`config.mk`:
```
export PLATFORM = ihp-sg13g2
export DESIGN_NAME = st7735_spi_rx
export DESIGN_NICKNAME = d
export VERILOG_FILES = /design/src/rtl/st7735_spi_rx.sv
export SDC_FILE = /design/constraint.sdc
export NUM_CORES = 1
export LEC_CHECK = 0
export BUFFER_PORTS_ARGS = -buffer_cell sg13g2_buf_2
export CORE_MARGIN = 25
export CORE_UTILIZATION = 25
export DETAILED_ROUTE_END_ITERATION = 10
export PLACE_DENSITY = 0.44
export SLEW_MARGIN = 10
export SYNTH_ARGS = -nofsm -noshare
export SYNTH_HDL_FRONTEND = slang
export SYNTH_SLANG_ARGS = --single-unit
```
`constraint.sdc`:
```
create_clock -name i_clk -period 4 [get_ports i_clk]
set_clock_uncertainty 0.15 [all_clocks]
set_input_delay 1 -clock i_clk [delete_from_list [all_inputs] [get_ports i_clk]]
set_output_delay 1 -clock i_clk [all_outputs]
set_load 0.02 [all_outputs]
```
`src/rtl/st7735_spi_rx.sv`:
```
// SPI-slave front end for an ST7735R-style display controller: oversamples
// SCK/CS/MOSI/DC in the system clock domain and turns the byte stream into pulses.
//
// state    | meaning
// ---------+-----------------------------------------------------------
// ST_IDLE  | no active command, data bytes are discarded
// ST_CASET | collecting XS/XE column-window parameters
// ST_RASET | collecting YS/YE row-window parameters
// ST_RAMWR | streaming RGB565 pixels, two bytes per pixel
module st7735_spi_rx #(
    parameter int SYNC_STAGES = 2,
    parameter int DEF_COL_END = 479,
    parameter int DEF_ROW_END = 271
) (
    input  logic        i_clk,
    input  logic        i_rst,
    input  logic        i_spi_clk,
    input  logic        i_spi_cs,
    input  logic        i_spi_mosi,
    input  logic        i_dc,
    output logic [7:0]  o_inst_data,
    output logic        o_inst_en_pls,
    output logic [15:0] o_pixel_data,
    output logic        o_pixel_en_pls,
    output logic [31:0] o_col_addr,
    output logic        o_col_addr_en_pls,
    output logic [31:0] o_row_addr,
    output logic        o_row_addr_en_pls
);

    localparam logic [31:0] COL_RST     = {16'd0, 16'(DEF_COL_END)};
    localparam logic [31:0] ROW_RST     = {16'd0, 16'(DEF_ROW_END)};
    localparam logic [7:0]  CMD_SWRESET = 8'h01;
    localparam logic [7:0]  CMD_CASET   = 8'h2A;
    localparam logic [7:0]  CMD_RASET   = 8'h2B;
    localparam logic [7:0]  CMD_RAMWR   = 8'h2C;

    typedef enum logic [1:0] {
        ST_IDLE,
        ST_CASET,
        ST_RASET,
        ST_RAMWR
    } state_t;

    state_t state_q;
    state_t state_nxt;

    logic [SYNC_STAGES-1:0] sck_sync;
    logic [SYNC_STAGES-1:0] cs_sync;
    logic [SYNC_STAGES-1:0] mosi_sync;
    logic [SYNC_STAGES-1:0] dc_sync;
    logic                   sck_prev;
    logic                   sck_s;
    logic                   cs_s;
    logic                   mosi_s;
    logic                   dc_s;
    logic                   sck_rise;

    logic [6:0]  shift_q;
    logic [2:0]  bit_cnt;
    logic [7:0]  rx_byte;
    logic        byte_done;

    logic        pix_phase;
    logic [7:0]  pix_high_q;
    logic [2:0]  param_idx;
    logic [23:0] shadow_q;

    // CS sync resets high so nothing is seen as selected while coming out of reset
    always_ff @(posedge i_clk or posedge i_rst) begin
        if (i_rst) begin
            sck_sync  <= '0;
            cs_sync   <= '1;
            mosi_sync <= '0;
            dc_sync   <= '0;
            sck_prev  <= 1'b0;
        end else begin
            sck_sync  <= {sck_sync[SYNC_STAGES-2:0], i_spi_clk};
            cs_sync   <= {cs_sync[SYNC_STAGES-2:0], i_spi_cs};
            mosi_sync <= {mosi_sync[SYNC_STAGES-2:0], i_spi_mosi};
            dc_sync   <= {dc_sync[SYNC_STAGES-2:0], i_dc};
            sck_prev  <= sck_s;
        end
    end

    assign sck_s     = sck_sync[SYNC_STAGES-1];
    assign cs_s      = cs_sync[SYNC_STAGES-1];
    assign mosi_s    = mosi_sync[SYNC_STAGES-1];
    assign dc_s      = dc_sync[SYNC_STAGES-1];
    assign sck_rise  = sck_s & ~sck_prev & ~cs_s;
    assign rx_byte   = {shift_q, mosi_s};
    assign byte_done = sck_rise && (bit_cnt == 3'd7);

    always_ff @(posedge i_clk or posedge i_rst) begin
        if (i_rst) begin
            shift_q <= '0;
            bit_cnt <= '0;
        end else if (cs_s) begin
            bit_cnt <= '0;
        end else if (sck_rise) begin
            shift_q <= rx_byte[6:0];
            bit_cnt <= bit_cnt + 3'd1;
        end
    end

    always_ff @(posedge i_clk or posedge i_rst) begin
        if (i_rst) begin
            state_q <= ST_IDLE;
        end else begin
            state_q <= state_nxt;
        end
    end

    always_comb begin
        state_nxt = state_q;
        if (byte_done && !dc_s) begin
            case (rx_byte)
                CMD_CASET: state_nxt = ST_CASET;
                CMD_RASET: state_nxt = ST_RASET;
                CMD_RAMWR: state_nxt = ST_RAMWR;
                default:   state_nxt = ST_IDLE;
            endcase
        end
    end

    always_ff @(posedge i_clk or posedge i_rst) begin
        if (i_rst) begin
            o_inst_data       <= 8'h00;
            o_inst_en_pls     <= 1'b0;
            o_pixel_data      <= 16'h0000;
            o_pixel_en_pls    <= 1'b0;
            o_col_addr        <= COL_RST;
            o_col_addr_en_pls <= 1'b0;
            o_row_addr        <= ROW_RST;
            o_row_addr_en_pls <= 1'b0;
            pix_phase         <= 1'b0;
            pix_high_q        <= 8'h00;
            param_idx         <= 3'd0;
            shadow_q          <= '0;
        end else begin
            o_inst_en_pls     <= 1'b0;
            o_pixel_en_pls    <= 1'b0;
            o_col_addr_en_pls <= 1'b0;
            o_row_addr_en_pls <= 1'b0;
            if (byte_done) begin
                if (!dc_s) begin
                    o_inst_data   <= rx_byte;
                    o_inst_en_pls <= 1'b1;
                    pix_phase     <= 1'b0;
                    param_idx     <= 3'd0;
                    shadow_q      <= '0;
                    if (rx_byte == CMD_SWRESET) begin
                        o_col_addr <= COL_RST;
                        o_row_addr <= ROW_RST;
                    end
                end else begin
                    case (state_q)
                        ST_CASET, ST_RASET: begin
                            // index stops at 4 so surplus parameters fall through untouched
                            if (param_idx < 3'd4) begin
                                param_idx <= param_idx + 3'd1;
                                case (param_idx)
                                    3'd0: shadow_q[23:16] <= rx_byte;
                                    3'd1: shadow_q[15:8]  <= rx_byte;
                                    3'd2: shadow_q[7:0]   <= rx_byte;
                                    3'd3: begin
                                        if (state_q == ST_CASET) begin
                                            o_col_addr        <= {shadow_q, rx_byte};
                                            o_col_addr_en_pls <= 1'b1;
                                        end else begin
                                            o_row_addr        <= {shadow_q, rx_byte};
                                            o_row_addr_en_pls <= 1'b1;
                                        end
                                    end
                                    default: ;
                                endcase
                            end
                        end
                        ST_RAMWR: begin
                            if (!pix_phase) begin
                                pix_high_q <= rx_byte;
                                pix_phase  <= 1'b1;
                            end else begin
                                o_pixel_data   <= {pix_high_q, rx_byte};
                                o_pixel_en_pls <= 1'b1;
                                pix_phase      <= 1'b0;
                            end
                        end
                        default: ;
                    endcase
                end
            end
        end
    end

endmodule
```
Word-level counts from Yosys, hierarchy flattened
Index checks and enable logic that the tools add are counted.
W data, S select, Z words.
{ "word_totals": {"in_bits": 6, "wordCells": 114, "ff_bits": 149, "output_inout_bits": 92} }
{ "op_classes": {"reduce_logical": 18, "eq_ne": 20, "n_mux": 45, "n_addsub": 2, "bitwise_logic": 6, "n_lt_le_gt_ge": 1} }
{ "op_table": {"columns": ["operator", "count"], "rows": [
  ["$mux W32", 12],
  ["$mux W24", 3],
  ["$eq A8 B6 Y1 const B", 3],
  ["$mux W8", 3],
  ["$mux W1", 21],
  ["$reduce_and A4 Y1", 5],
  ["$ne A2 B1 Y1 const B", 8],
  ["$mux W3", 5],
  ["$reduce_and A6 Y1", 2],
  ["$eq A8 B1 Y1 const B", 1],
  ["$add A3 B1 Y3 const B", 2],
  ["$eq A3 B2 Y1 const B", 2],
  ["$pmux W2 S3", 1],
  ["$reduce_and A2 Y1", 3],
  ["$eq A2 B2 Y1 const B", 2],
  ["$not A1 Y1", 4],
  ["$reduce_bool A2 Y1", 2],
  ["$eq A3 B1 Y1 const B", 1],
  ["$eq A3 B3 Y1 const B", 1],
  ["$logic_not A3 Y1", 1],
  ["$lt A3 B3 Y1 const B", 1],
  ["$reduce_and A3 Y1", 1],
  ["$and A1 B1 Y1", 2],
  ["$eq A2 B1 Y1 const B", 1],
  ["other kinds (4)", 5]
]} }

Depth between registers and ports, before layout
Gate-level depths: netlist of the first run.
{ "depth": {"ltp_word": 7, "depth_mapped": 7} }

Worst setup path before layout of the first run
OpenSTA, ideal clock, no wires.
{ "synth_timing": {"kind": "flip-flop to output port", "from": "reg o_col_addr[0]", "to": "out o_col_addr[0]", "t_arrival_ns": 0.236, "path_stages_with_launch": 2, "setup_slack_ns": 2.614, "path_cell_list": "dfrbpq_1 > inv_1"} }
{ "synth_lines": {"columns": ["item", "line_no", "text"], "rows": [
  ["from (decl)", "25", "output logic [31:0] o_col_addr,"],
  ["from (signal assigned)", "168", "o_col_addr <= {shadow_q, rx_byte};"]
]} }
No word-level cell between the ends.

Final worst setup path of the first run
{ "layout_timing": {"from": "reg dc_sync[1]", "to": "reg o_col_addr[15]"} }
{ "layout_between": {"elab_chain_cells": 2, "elab_cells_between_ends": 7, "cone_classes": "4 x eq/ne; 1 x mux; 2 x reduce/logical"} }
{ "layout_rtl": {"columns": ["item", "line_no", "text"], "rows": [
  ["from (decl)", "51", "logic [SYNC_STAGES-1:0] dc_sync;"],
  ["from (signal assigned)", "81", "dc_sync <= {dc_sync[SYNC_STAGES-2:0], i_dc};"],
  ["$ne A2 B1 Y1 (no line) or $reduce_bool A2 Y1 (tied branches)", null, null],
  ["$reduce_and A6 Y1 (no line)", null, null]
]} }
Several ways; a longest one is shown, not always the timed one.
A chain may end at the register's enable or synchronous reset.

==> summary.md, run 1 <==
| Metric | Value |
|---|---|
| Critical Path Start Type | `flop` |
| Number of port buffers | `97` |
| Total instance count after detailed placement | `606` |
| Maximum clock frequency | `459 MHz` |
| Slew @ Worst Pin | `0.727 ns` |
| Setup violators final | `0` |
| Final Max Slew Viols | `0` |
| Detail Route Metal4 WL | `340 um` |
| Total Routing Usage GR | `4.62%` |
| DRC violation count after routing | `0` |
| Detail-routed net length per standard cell | `35.4 um` |
| Share of Yosys cell area claimed by the top area cell type | `64.7%` |
| # nets final | `663` |
| RePlAce Congestion | `0.512` |
| Peak supply drop | `0.00306 V` |
| Setup Buffers After CTS | `0` |
| Synthesized area | `0.0113 mm^2` |
| Die Footprint | `0.0689 mm^2` |
| Dominant register cell in the synthesized netlist | `sg13g2_dfrbpq_1` |
| Gate count of the mapped netlist | `485` |
| TritonCTS sink count | `149` |
| Commonest non-fill, non-tap cell in the layout | `sg13g2_dfrbpq_1` |
| Power Dens Cells | `284 mW/mm^2` |
| Hold Fails Final Rpt | `0` |
| Number of unique standard cell types used by synthesis | `29` |
| Metal2 layer wirelength in the final routing | `11.0 mm` |
| Die width | `263 um` |
| Status | `finished, violations left` |
| Total Negative Setup Slacks | `0 ns` |
| Placeable core region | `0.0440 mm^2` |
| Final design utilization | `31.3%` |
| Slew Limit Headroom | `71.0%` |
| Height of the die | `263 um` |
| TritonCTS clock tree | `built` |
| Worst path setup slack after routing | `1.82 ns` |
| Num CTS Buffers | `49` |
| Area delta synth->final | `22.0%` |
| Final std cells w/o fill | `666` |
| Part of the cycle the worst path needs | `54.5%` |
| Global-route wire length before repair | `35.2 mm` |
| Number of global-route vias before repair | `4633` |
| Number of top-level pins | `98` |
| Synth Net Count | `491` |
| Number of filler instances in the final layout | `2849` |
| Maximum root-to-sink buffer count | `3` |
| Endpoint required time on the critical path | `4.10 ns` |
| Length of routed Metal3 wiring | `12.2 mm` |
| Crit Path Category | `flop to flop` |
| Min-Delay Endpoint | `cs_sync[1]` |
| Worst setup slack after placement | `1.53 ns` |
| Failing checks | `fanout limit` |
| Reported max-cap violation count | `0` |
| Setup repair after global routing missed its margin | `false` |
| Largest cells by area after synthesis | `sg13g2_dfrbpq_1 (65%), sg13g2_mux2_1 (16%), sg13g2_o21ai_1 (2.7%)` |
| Critical path's most frequent cell | `sg13g2_buf_1` |
| Final critical path time including I/O delays and setup | `2.18 ns` |
| Antenna violation net count after detailed routing | `0` |
| Flop and latch count out of synthesis | `149` |
| Setup slack of the most critical reg-to-reg path | `1.82 ns` |
| Starting utilization of the core area | `25.7%` |
| Type of the worst min-delay path | `flop to flop` |
| Cell-by-cell trace of the critical path | `buf_1, nand4_1, a221oi_1, buf_1, mux2_1` |
| Worst path arrival time | `2.28 ns` |
| Sort of element at the end of the critical path | `flop` |
| Routed vias/inst | `6.22` |
| Overflow left after global routing | `0` |
| Pins over their fanout limit | `1` |
| 1st-pass router iterations | `4` |
| Seq/Total Area, Yosys | `64.7%` |
| Slowest-stage cell, CP | `sg13g2_a221oi_1` |
| Antenna cell count | `0` |
| Estimated wirelength of the detail-placed design | `18.0 mm` |
| Maximum number of pins on one net before global-route repair | `17` |
| Post_cts resized | `0` |
| DR vias | `4141` |
| Htree depth | `5` |
| Capturing point of the worst reg2reg path | `o_col_addr[15]` |
| CTS root buffer | `sg13g2_buf_8` |
| Latest clock arrival within the worst-skew pair | `0.37 ns` |
| Mean post-synth cell area | `23.3 um^2` |
| Number of buffers inserted for hold repair after clock tree synthesis | `0` |
| Clock input transition at the sequential cells of the worst setup and hold paths | `0.03 ns` |
| Initial DRC count | `163` |
| Critical Path Source | `dc_sync[1]` |
| Cell Rows | `55` |
| Ratio of cells with drive above 1 in the final layout | `22.5%` |
| Tap cell instance count | `0` |
| Total design power | `3.92 mW` |
| Most area-hungry cell type in the Yosys netlist | `sg13g2_dfrbpq_1` |
| Longest individual stage delay on the worst path | `0.64 ns` |
| WHS Path Cells | `0` |
| Hold path startpoint | `cs_sync[0]` |
| Worst-path maximum fanout | `8` |
| Warnings, synthesis | `1` |
| Static leakage | `1980 nW` |
| Most frequent cells in the layout | `sg13g2_dfrbpq_1 (149), sg13g2_mux2_1 (98), sg13g2_buf_2 (97)` |
| Total wire length | `23.6 mm` |
| Reg2reg start | `dc_sync[1]` |
| Worst-case reg-to-reg path depth | `5` |
| Initial antenna violation count | `0` |
## stage by stage
| stage | instance area [um^2] | hold slack (ns) |
|---|---|---|
| after floorplan | 11300 | 0.0336 |
| after global placement | 12200 | 0.0376 |
| after detailed placement | 12200 | 0.0361 |
| after CTS | 13800 | 0.0433 |
| after global routing | 13800 | 0.0490 |
| final | 13800 | 0.0422 |
## power by group
group          switching [mW]  internal (mW)
logic                  0.0942         0.0368
registers              0.0267           2.06
clock network           0.510           1.19
## layout make-up
| class | count | area (um^2) | share of cell area [%] |
|---|---|---|---|
| clock inverters | 11 | 59.9 | 0.435 |
| inverters | 34 | 185 | 1.34 |
| clock buffers | 49 | 1500 | 10.9 |
| multi-input cells | 263 | 3390 | 24.6 |
| flip-flops and latches | 149 | 7300 | 53.0 |
| repair buffers | 160 | 1340 | 9.71 |
## worst max-delay path, delay by kind of cell, from the launching register on
kind                   cells  cell delay, ns
AND/OR/NAND/NOR            1            0.22
buffers and inverters      2            0.56
flip-flops                 1            0.29
multiplexers               1            0.21
AO/OA/AOI/OAI              1            0.64
## Yosys cell counts, types with 3 or more instances
cell and n:
sg13g2_nor2_1 18, sg13g2_a21oi_1 6, sg13g2_or2_1 3, sg13g2_a22oi_1 14
sg13g2_and2_1 20, sg13g2_dfrbpq_1 149, sg13g2_buf_2 15, sg13g2_buf_8 4
sg13g2_a21o_1 6, sg13g2_nand4_1 16, sg13g2_buf_1 14, sg13g2_xor2_1 3
sg13g2_xnor2_1 3, sg13g2_buf_4 6, sg13g2_nand3_1 7, sg13g2_nor3_1 6
sg13g2_inv_1 34, sg13g2_mux2_1 98, sg13g2_o21ai_1 33, sg13g2_nand2_1 13
sg13g2_nor4_1 5
## routing by layer
layer	GRT usage (%)	up-vias	share of wire, %
Metal1	-	2149	-
Metal2	9.94	1940	47
Metal3	8.59	52	52
Metal4	0.0251	0	1.4
Metal5	0	-	0
## state kept, by name, indices dropped and copies added, names as in the netlist
name	count
o_pixel_data	16
o_pixel_en_pls	1
shadow_q	24
cs_sync	2
state_q	2
sck_prev	1
o_row_addr_en_pls	1
shift_q	7
o_inst_data	8
bit_cnt	3
sck_sync	2
pix_high_q	8
o_row_addr	32
mosi_sync	2
o_col_addr_en_pls	1
o_col_addr	32
param_idx	3
o_inst_en_pls	1
dc_sync	2
pix_phase	1
## kinds of logic after synthesis
kind of cell	share of synthesized area [%]
DFF	64.7
muxes	15.7
and+or+nand+nor	8.07
buffers and inverters	5.35
AOI/OAI and AO/OA	5.41
xor gates and xnor gates	0.771
## how the worst max path moves through the flow
stage / endpoint / cells past startpoint
2_1_floorplan: bit_cnt[0] / 1
3_3_place_gp: o_col_addr[19] / 6
3_5_place_dp: o_row_addr[19] / 6
4_1_cts: o_col_addr[15] / 5
5_1_grt: o_col_addr[4] / 5
6_report: o_col_addr[15] / 5
Power figures use the tool's default switching activity.
==> run 2, diff against run 1 <==
==> constraint.sdc (replaced) <==
create_clock -name i_clk -period 1.8 [get_ports i_clk]
set_clock_uncertainty 0.15 [all_clocks]
set_input_delay 0.45 -clock i_clk [delete_from_list [all_inputs] [get_ports i_clk]]
set_output_delay 0.45 -clock i_clk [all_outputs]
set_load 0.02 [all_outputs]
==> run 2 against run 1 <==
The flow still finishes with violations (fanout limit). Cell area rose by 1.5%. Sequential share of layout area down 0.78 points. Fmax up 30%. Clock power is 120% higher. Die area stayed put. Final cell count is 2.7% higher. Register-to-register slack worse by 1.7 ns. Power grew 120%. Critical path type unchanged.
==> summary.md, run 2 (synthesis results as in run 1) <==
| Metric | Value |
|---|---|
| Height of the die | `263 um` |
| Endpoint required time on the critical path | `1.90 ns` |
| Most frequent cells in the layout | `sg13g2_dfrbpq_1 (149), sg13g2_buf_2 (108), sg13g2_mux2_1 (98)` |
| TritonCTS sink count | `149` |
| Pins over their fanout limit | `1` |
| Placed standard-cell area | `0.0124 mm^2` |
| Die width | `263 um` |
| Net switching power | `1.44 mW` |
| Crit Path Category | `flop to flop` |
| Clock input transition at the sequential cells of the worst setup and hold paths | `0.03 ns` |
| Final Max Slew Viols | `0` |
| Type of the worst min-delay path | `input port to flop` |
| Worst-case reg-to-reg path depth | `7` |
| Maximum number of pins on one net before global-route repair | `17` |
| Setup slack of the most critical reg-to-reg path | `0.13 ns` |
| Reported max-cap violation count | `0` |
| Status | `finished, violations left` |
| Hold Fails Final Rpt | `0` |
| DRC violation count after routing | `0` |
| Cell Rows | `55` |
| Estimated wirelength of the detail-placed design | `18.4 mm` |
| WHS Path Cells | `1` |
| # nets final | `681` |
| Sequential share of power | `52.6%` |
| Commonest non-fill, non-tap cell in the layout | `sg13g2_dfrbpq_1` |
| Number of port buffers | `97` |
| 1st-pass router iterations | `4` |
| Worst path setup slack after routing | `0.128 ns` |
| Storage element area | `0.00730 mm^2` |
| Critical Path Start Type | `flop` |
| Peak supply drop | `0.00701 V` |
| Number of top-level pins | `98` |
| Ratio of cells with drive above 1 in the final layout | `24.1%` |
| CTS root buffer | `sg13g2_buf_8` |
| Antenna cell count | `0` |
| Num CTS Buffers | `49` |
| Part of the cycle the worst path needs | `92.9%` |
| Setup violators final | `0` |
| Routed vias/inst | `6.08` |
| Fraction of power consumed by combinational cells | `3.8%` |
| Slew @ Worst Pin | `0.437 ns` |
| Tap cell instance count | `0` |
| Proportion of total power due to net switching | `16.4%` |
| Die Footprint | `0.0689 mm^2` |
| Capturing point of the worst reg2reg path | `o_col_addr[11]` |
| Total Negative Setup Slacks | `0 ns` |
| Number of global-route vias before repair | `4666` |
| Latest clock arrival within the worst-skew pair | `0.37 ns` |
| Min-Delay Endpoint | `sck_sync[0]` |
| Placeable core region | `0.0440 mm^2` |
| Maximum clock frequency | `598 MHz` |
| Sort of element at the end of the critical path | `flop` |
| Initial DRC count | `154` |
| Maximum root-to-sink buffer count | `3` |
| Global-route wire length before repair | `36.0 mm` |
| Starting utilization of the core area | `25.7%` |
| Slew Limit Headroom | `82.6%` |
| Final design utilization | `31.8%` |
| Total wire length | `24.2 mm` |
| Final critical path time including I/O delays and setup | `1.67 ns` |
| Initial antenna violation count | `0` |
| Multi-input combinational cell area | `0.00339 mm^2` |
| Top Registers | `o_col_addr: 32 flops, o_row_addr: 32 flops, shadow_q: 24 flops` |
| Antenna violation net count after detailed routing | `0` |
| Worst path arrival time | `1.77 ns` |
| Worst setup slack after placement | `0.0956 ns` |
| Htree depth | `5` |
| Number of filler instances in the final layout | `2825` |
| Failing checks | `fanout limit` |
| Worst-path maximum fanout | `8` |
| DR vias | `4157` |
| Area delta synth->final | `23.8%` |
| Overflow left after global routing | `0` |
| Power Dens Cells | `626 mW/mm^2` |
| Share of power burned in the clock network | `43.5%` |
| RePlAce Congestion | `0.516` |
| Reg2reg start | `param_idx[2]` |
| Detail-routed net length per standard cell | `35.4 um` |
| Post-route standard cell area excluding fillers | `0.0140 mm^2` |
| Hold path startpoint | `i_spi_clk` |
| Static leakage | `1970 nW` |
| Cell-internal power | `7.31 mW` |
| Total Routing Usage GR | `4.72%` |
| TritonCTS clock tree | `built` |
[run 2: changes by cell type in the layout (fill, tap and decap cells not counted)]
cell                  previous run  this run
sg13g2_buf_1                    63        65
sg13g2_buf_2                    97       108
sg13g2_buf_4                     0         2
sg13g2_buf_8                    33        34
sg13g2_dlygate4sd3_1             0         2
sg13g2_inv_1                    45        44
sg13g2_inv_4                     0         1
[run 2: metal layers]
metal / part of all wire (%) / up-vias / GRT usage [%] / routed length (um)
Metal2: 49 / 1929 / 10.6 / 12000
Metal4: 0.88 / 0 / 0 / 213
Metal5: 0 / - / 0 / 0
Metal3: 50 / 37 / 8.46 / 12000
Metal1: - / 2191 / - / -
[run 2: timing repair]
item                                    4_1_cts  5_1_grt
setup buffers                                 0        1
endpoints found under the setup margin        0       16
hold buffers                                  1        1
gates resized for setup                       0        1
hold endpoints to repair                      1        1
[run 2: power groups by stage]
stage                     sequential (mW)  clock (mW)  combinational [mW]
after global placement               4.64           0               0.348
after detailed placement             4.64           0               0.347
after CTS                            4.61        3.86               0.350
after global routing                 4.61        4.03               0.384
after floorplan                      4.62           0               0.220
final                                4.61        3.81               0.336
[run 2: how the worst max path moves through the flow]
stage	start	to	slack, ns	depth (start not counted)
floorplan	i_rst	bit_cnt[0]	0.34	1
global placement	param_idx[2]	o_col_addr[29]	0.15	6
detailed placement	param_idx[2]	o_col_addr[12]	0.1	6
CTS	param_idx[2]	o_col_addr[18]	0.08	6
global route	param_idx[2]	o_col_addr[9]	-0.0001	7
finish	param_idx[2]	o_col_addr[11]	0.13	7
[run 2: area by class of cell]
type,instances,share of cell area (%)
timing repair buffer,178,11.0
inverter,34,1.36
clock inverter,11,0.428
multi-input combinational,263,24.2
clock buffer,49,10.8
sequential,149,52.2
[run 2: metrics by stage]
| stage | std cells | power [mW] | hold slack, ns |
|---|---|---|---|
| finish | 684 | 8.75 | 0.0224 |
| global route | 684 | 9.02 | 0.00201 |
| CTS | 682 | 8.82 | 0.000474 |
| detailed placement | 621 | 4.99 | 0.0348 |
| global placement | 621 | 4.99 | 0.0349 |
| floorplan | 485 | 4.84 | 0.0336 |
[run 2: critical path, cell delays in order (launching register included)]
cell	delay, ns
sg13g2_dfrbpq_1	0.23
sg13g2_inv_1	0.14
sg13g2_nand4_1	0.20
sg13g2_a221oi_1	0.20
sg13g2_buf_2	0.12
sg13g2_buf_2	0.15
sg13g2_buf_2	0.18
sg13g2_mux2_1	0.18
==> run 3, diff against run 2 <==
--- a/config.mk
+++ b/config.mk
@@ -6,10 +6,12 @@
 export NUM_CORES = 1
 export LEC_CHECK = 0
 export BUFFER_PORTS_ARGS = -buffer_cell sg13g2_buf_2
+export CAP_MARGIN = 0
 export CORE_MARGIN = 25
-export CORE_UTILIZATION = 25
+export CORE_UTILIZATION = 52
+export CTS_BUF_LIST = sg13g2_buf_2 sg13g2_buf_4 sg13g2_buf_8
 export DETAILED_ROUTE_END_ITERATION = 10
-export PLACE_DENSITY = 0.44
+export PLACE_DENSITY = 0.8
 export SLEW_MARGIN = 10
 export SYNTH_ARGS = -nofsm -noshare
 export SYNTH_HDL_FRONTEND = slang
==> run 3 against run 2 <==
Clock power decreased by 21%. Cell area decreased by 3.0%. Largest power group unchanged. Sequential share of layout area is 1.6 points higher. Highest routed layer unchanged. First-iteration DRC count up 57%. Critical path depth down 1. The run still ends with fanout limit unresolved. Sequential cell count did not move.
==> summary.md, run 3 (synthesis results as in run 1) <==
| Metric | Value |
|---|---|
| Status | `finished, violations left` |
| Failing checks | `fanout limit` |
| Placed standard-cell area | `0.0123 mm^2` |
| # nets final | `672` |
| Number of port buffers | `97` |
| CTS root buffer | `sg13g2_buf_8` |
| Power Dens Cells | `585 mW/mm^2` |
| Total Routing Usage GR | `7.37%` |
| Detail-routed net length per standard cell | `31.2 um` |
| Setup repair after global routing missed its margin | `false` |
| TritonCTS clock tree | `built` |
| DR vias | `4277` |
| Peak supply drop | `0.00408 V` |
| 1st-pass router iterations | `4` |
| Sort of element at the end of the critical path | `flop` |
| Post_cts resized | `0` |
| Clock input transition at the sequential cells of the worst setup and hold paths | `0.02 ns` |
| Die Footprint | `0.0389 mm^2` |
| Critical Path Start Type | `flop` |
| Tap cell instance count | `0` |
| Commonest non-fill, non-tap cell in the layout | `sg13g2_dfrbpq_1` |
| Total instance count after detailed placement | `615` |
| Final std cells w/o fill | `675` |
| Slew Limit Headroom | `80.5%` |
| Final critical path time including I/O delays and setup | `1.69 ns` |
| Type of the worst min-delay path | `flop to flop` |
| Crit Path Category | `flop to flop` |
| Top Registers | `o_col_addr: 32 flops, o_row_addr: 32 flops, shadow_q: 24 flops` |
| Antenna violation net count after detailed routing | `0` |
| Most frequent cells in the layout | `sg13g2_dfrbpq_1 (149), sg13g2_buf_2 (106), sg13g2_mux2_1 (98)` |
| Global-route wire length before repair | `32.5 mm` |
| Setup violators final | `0` |
| RePlAce Congestion | `0.512` |
| DRC violation count after routing | `0` |
| Latest clock arrival within the worst-skew pair | `0.31 ns` |
| Hold Fails Final Rpt | `0` |
| Num CTS Buffers | `49` |
| Maximum number of pins on one net before global-route repair | `17` |
| Die width | `197 um` |
| Storage element area | `0.00730 mm^2` |
| Number of top-level pins | `98` |
| Final Max Slew Viols | `0` |
| Number of buffers inserted for hold repair after clock tree synthesis | `0` |
| Number of filler instances in the final layout | `968` |
| Overflow left after global routing | `0` |
| Starting utilization of the core area | `53.5%` |
| Antenna cell count | `0` |
| Final hold slack | `0.0408 ns` |
| Total Negative Setup Slacks | `0 ns` |
| Placeable core region | `0.0211 mm^2` |
| Pins over their fanout limit | `1` |
| Cell Rows | `38` |
| Total wire length | `21.1 mm` |
| Worst-path maximum fanout | `8` |
| Ratio of cells with drive above 1 in the final layout | `24.1%` |
| Slew @ Worst Pin | `0.488 ns` |
| Static leakage | `572 nW` |
| TritonCTS sink count | `149` |
| Multi-input combinational cell area | `0.00339 mm^2` |
| Worst path arrival time | `1.72 ns` |
| Area delta synth->final | `20.1%` |
| Post-route standard cell area excluding fillers | `0.0136 mm^2` |
| Maximum clock frequency | `591 MHz` |
| Initial DRC count | `242` |
| Estimated wirelength of the detail-placed design | `16.0 mm` |
| Htree depth | `5` |
| Part of the cycle the worst path needs | `94.0%` |
| Endpoint required time on the critical path | `1.83 ns` |
| Routed vias/inst | `6.34` |
| Number of global-route vias before repair | `4507` |
| Initial antenna violation count | `0` |
| Reported max-cap violation count | `0` |
| Height of the die | `197 um` |
| Setup Buffers After CTS | `0` |
| Maximum root-to-sink buffer count | `3` |
==> run 3: changes by cell type in the layout (fill, tap and decap cells not counted) <==
cell                  delta
sg13g2_buf_8            +18
sg13g2_buf_16           -16
sg13g2_buf_1             -5
sg13g2_buf_2             -2
sg13g2_buf_4             -2
sg13g2_dlygate4sd3_1     -2
==> run 3: metal layers <==
metal / global-route usage [%] / vias to the layer above / routed length, um
Metal4: 0.102 / 0 / 704
Metal3: 11.3 / 141 / 9170
Metal2: 19.0 / 1969 / 11200
Metal1: - / 2167 / -
Metal5: 0 / - / 0
==> run 3: area by class of cell <==
cell class / instances / area share [%]
clock buffers: 49 / 8.52
clock inverters: 11 / 0.442
inverters: 34 / 1.40
repair buffers: 169 / 10.8
multi-input cells: 263 / 25.0
flip-flops and latches: 149 / 53.8
==> run 3: metrics by stage <==
step           util (%)  setup slack, ns  power [mW]
2_1_floorplan         -            0.342        4.84
3_3_place_gp       58.5            0.214        4.93
3_5_place_dp       58.5            0.178        4.94
4_1_cts            64.3            0.136        7.95
5_1_grt            64.3           0.0357        8.15
6_report           64.3            0.108        7.94
==> run 3: final timing paths <==
path	start	endpoint	slack, ns	cells after the start
min reg2reg	sck_sync[0]	sck_sync[1]	0.04	0
max in group asynchronous	i_rst	o_inst_data[0]	0.83	4
min	sck_sync[0]	sck_sync[1]	0.04	0
min in group asynchronous	i_rst	o_row_addr[9]	0.22	2
max	shift_q[5]	o_col_addr[11]	0.11	6
max reg2reg	shift_q[5]	o_col_addr[11]	0.11	6
==> run 3: critical path: stages (launching register included) <==
cell and delay (ns):
sg13g2_dfrbpq_1 0.25, sg13g2_nor4_2 0.21, sg13g2_nand3_1 0.16, sg13g2_a221oi_1 0.21
sg13g2_buf_1 0.22, sg13g2_buf_2 0.20, sg13g2_mux2_1 0.18
==> run 3: power breakdown <==
group,internal [mW],total (mW),switching [mW]
Clock,2.01,3.02,1.02
Combinational,0.0854,0.294,0.209
Sequential,4.57,4.62,0.0529
Total,6.66,7.94,1.28
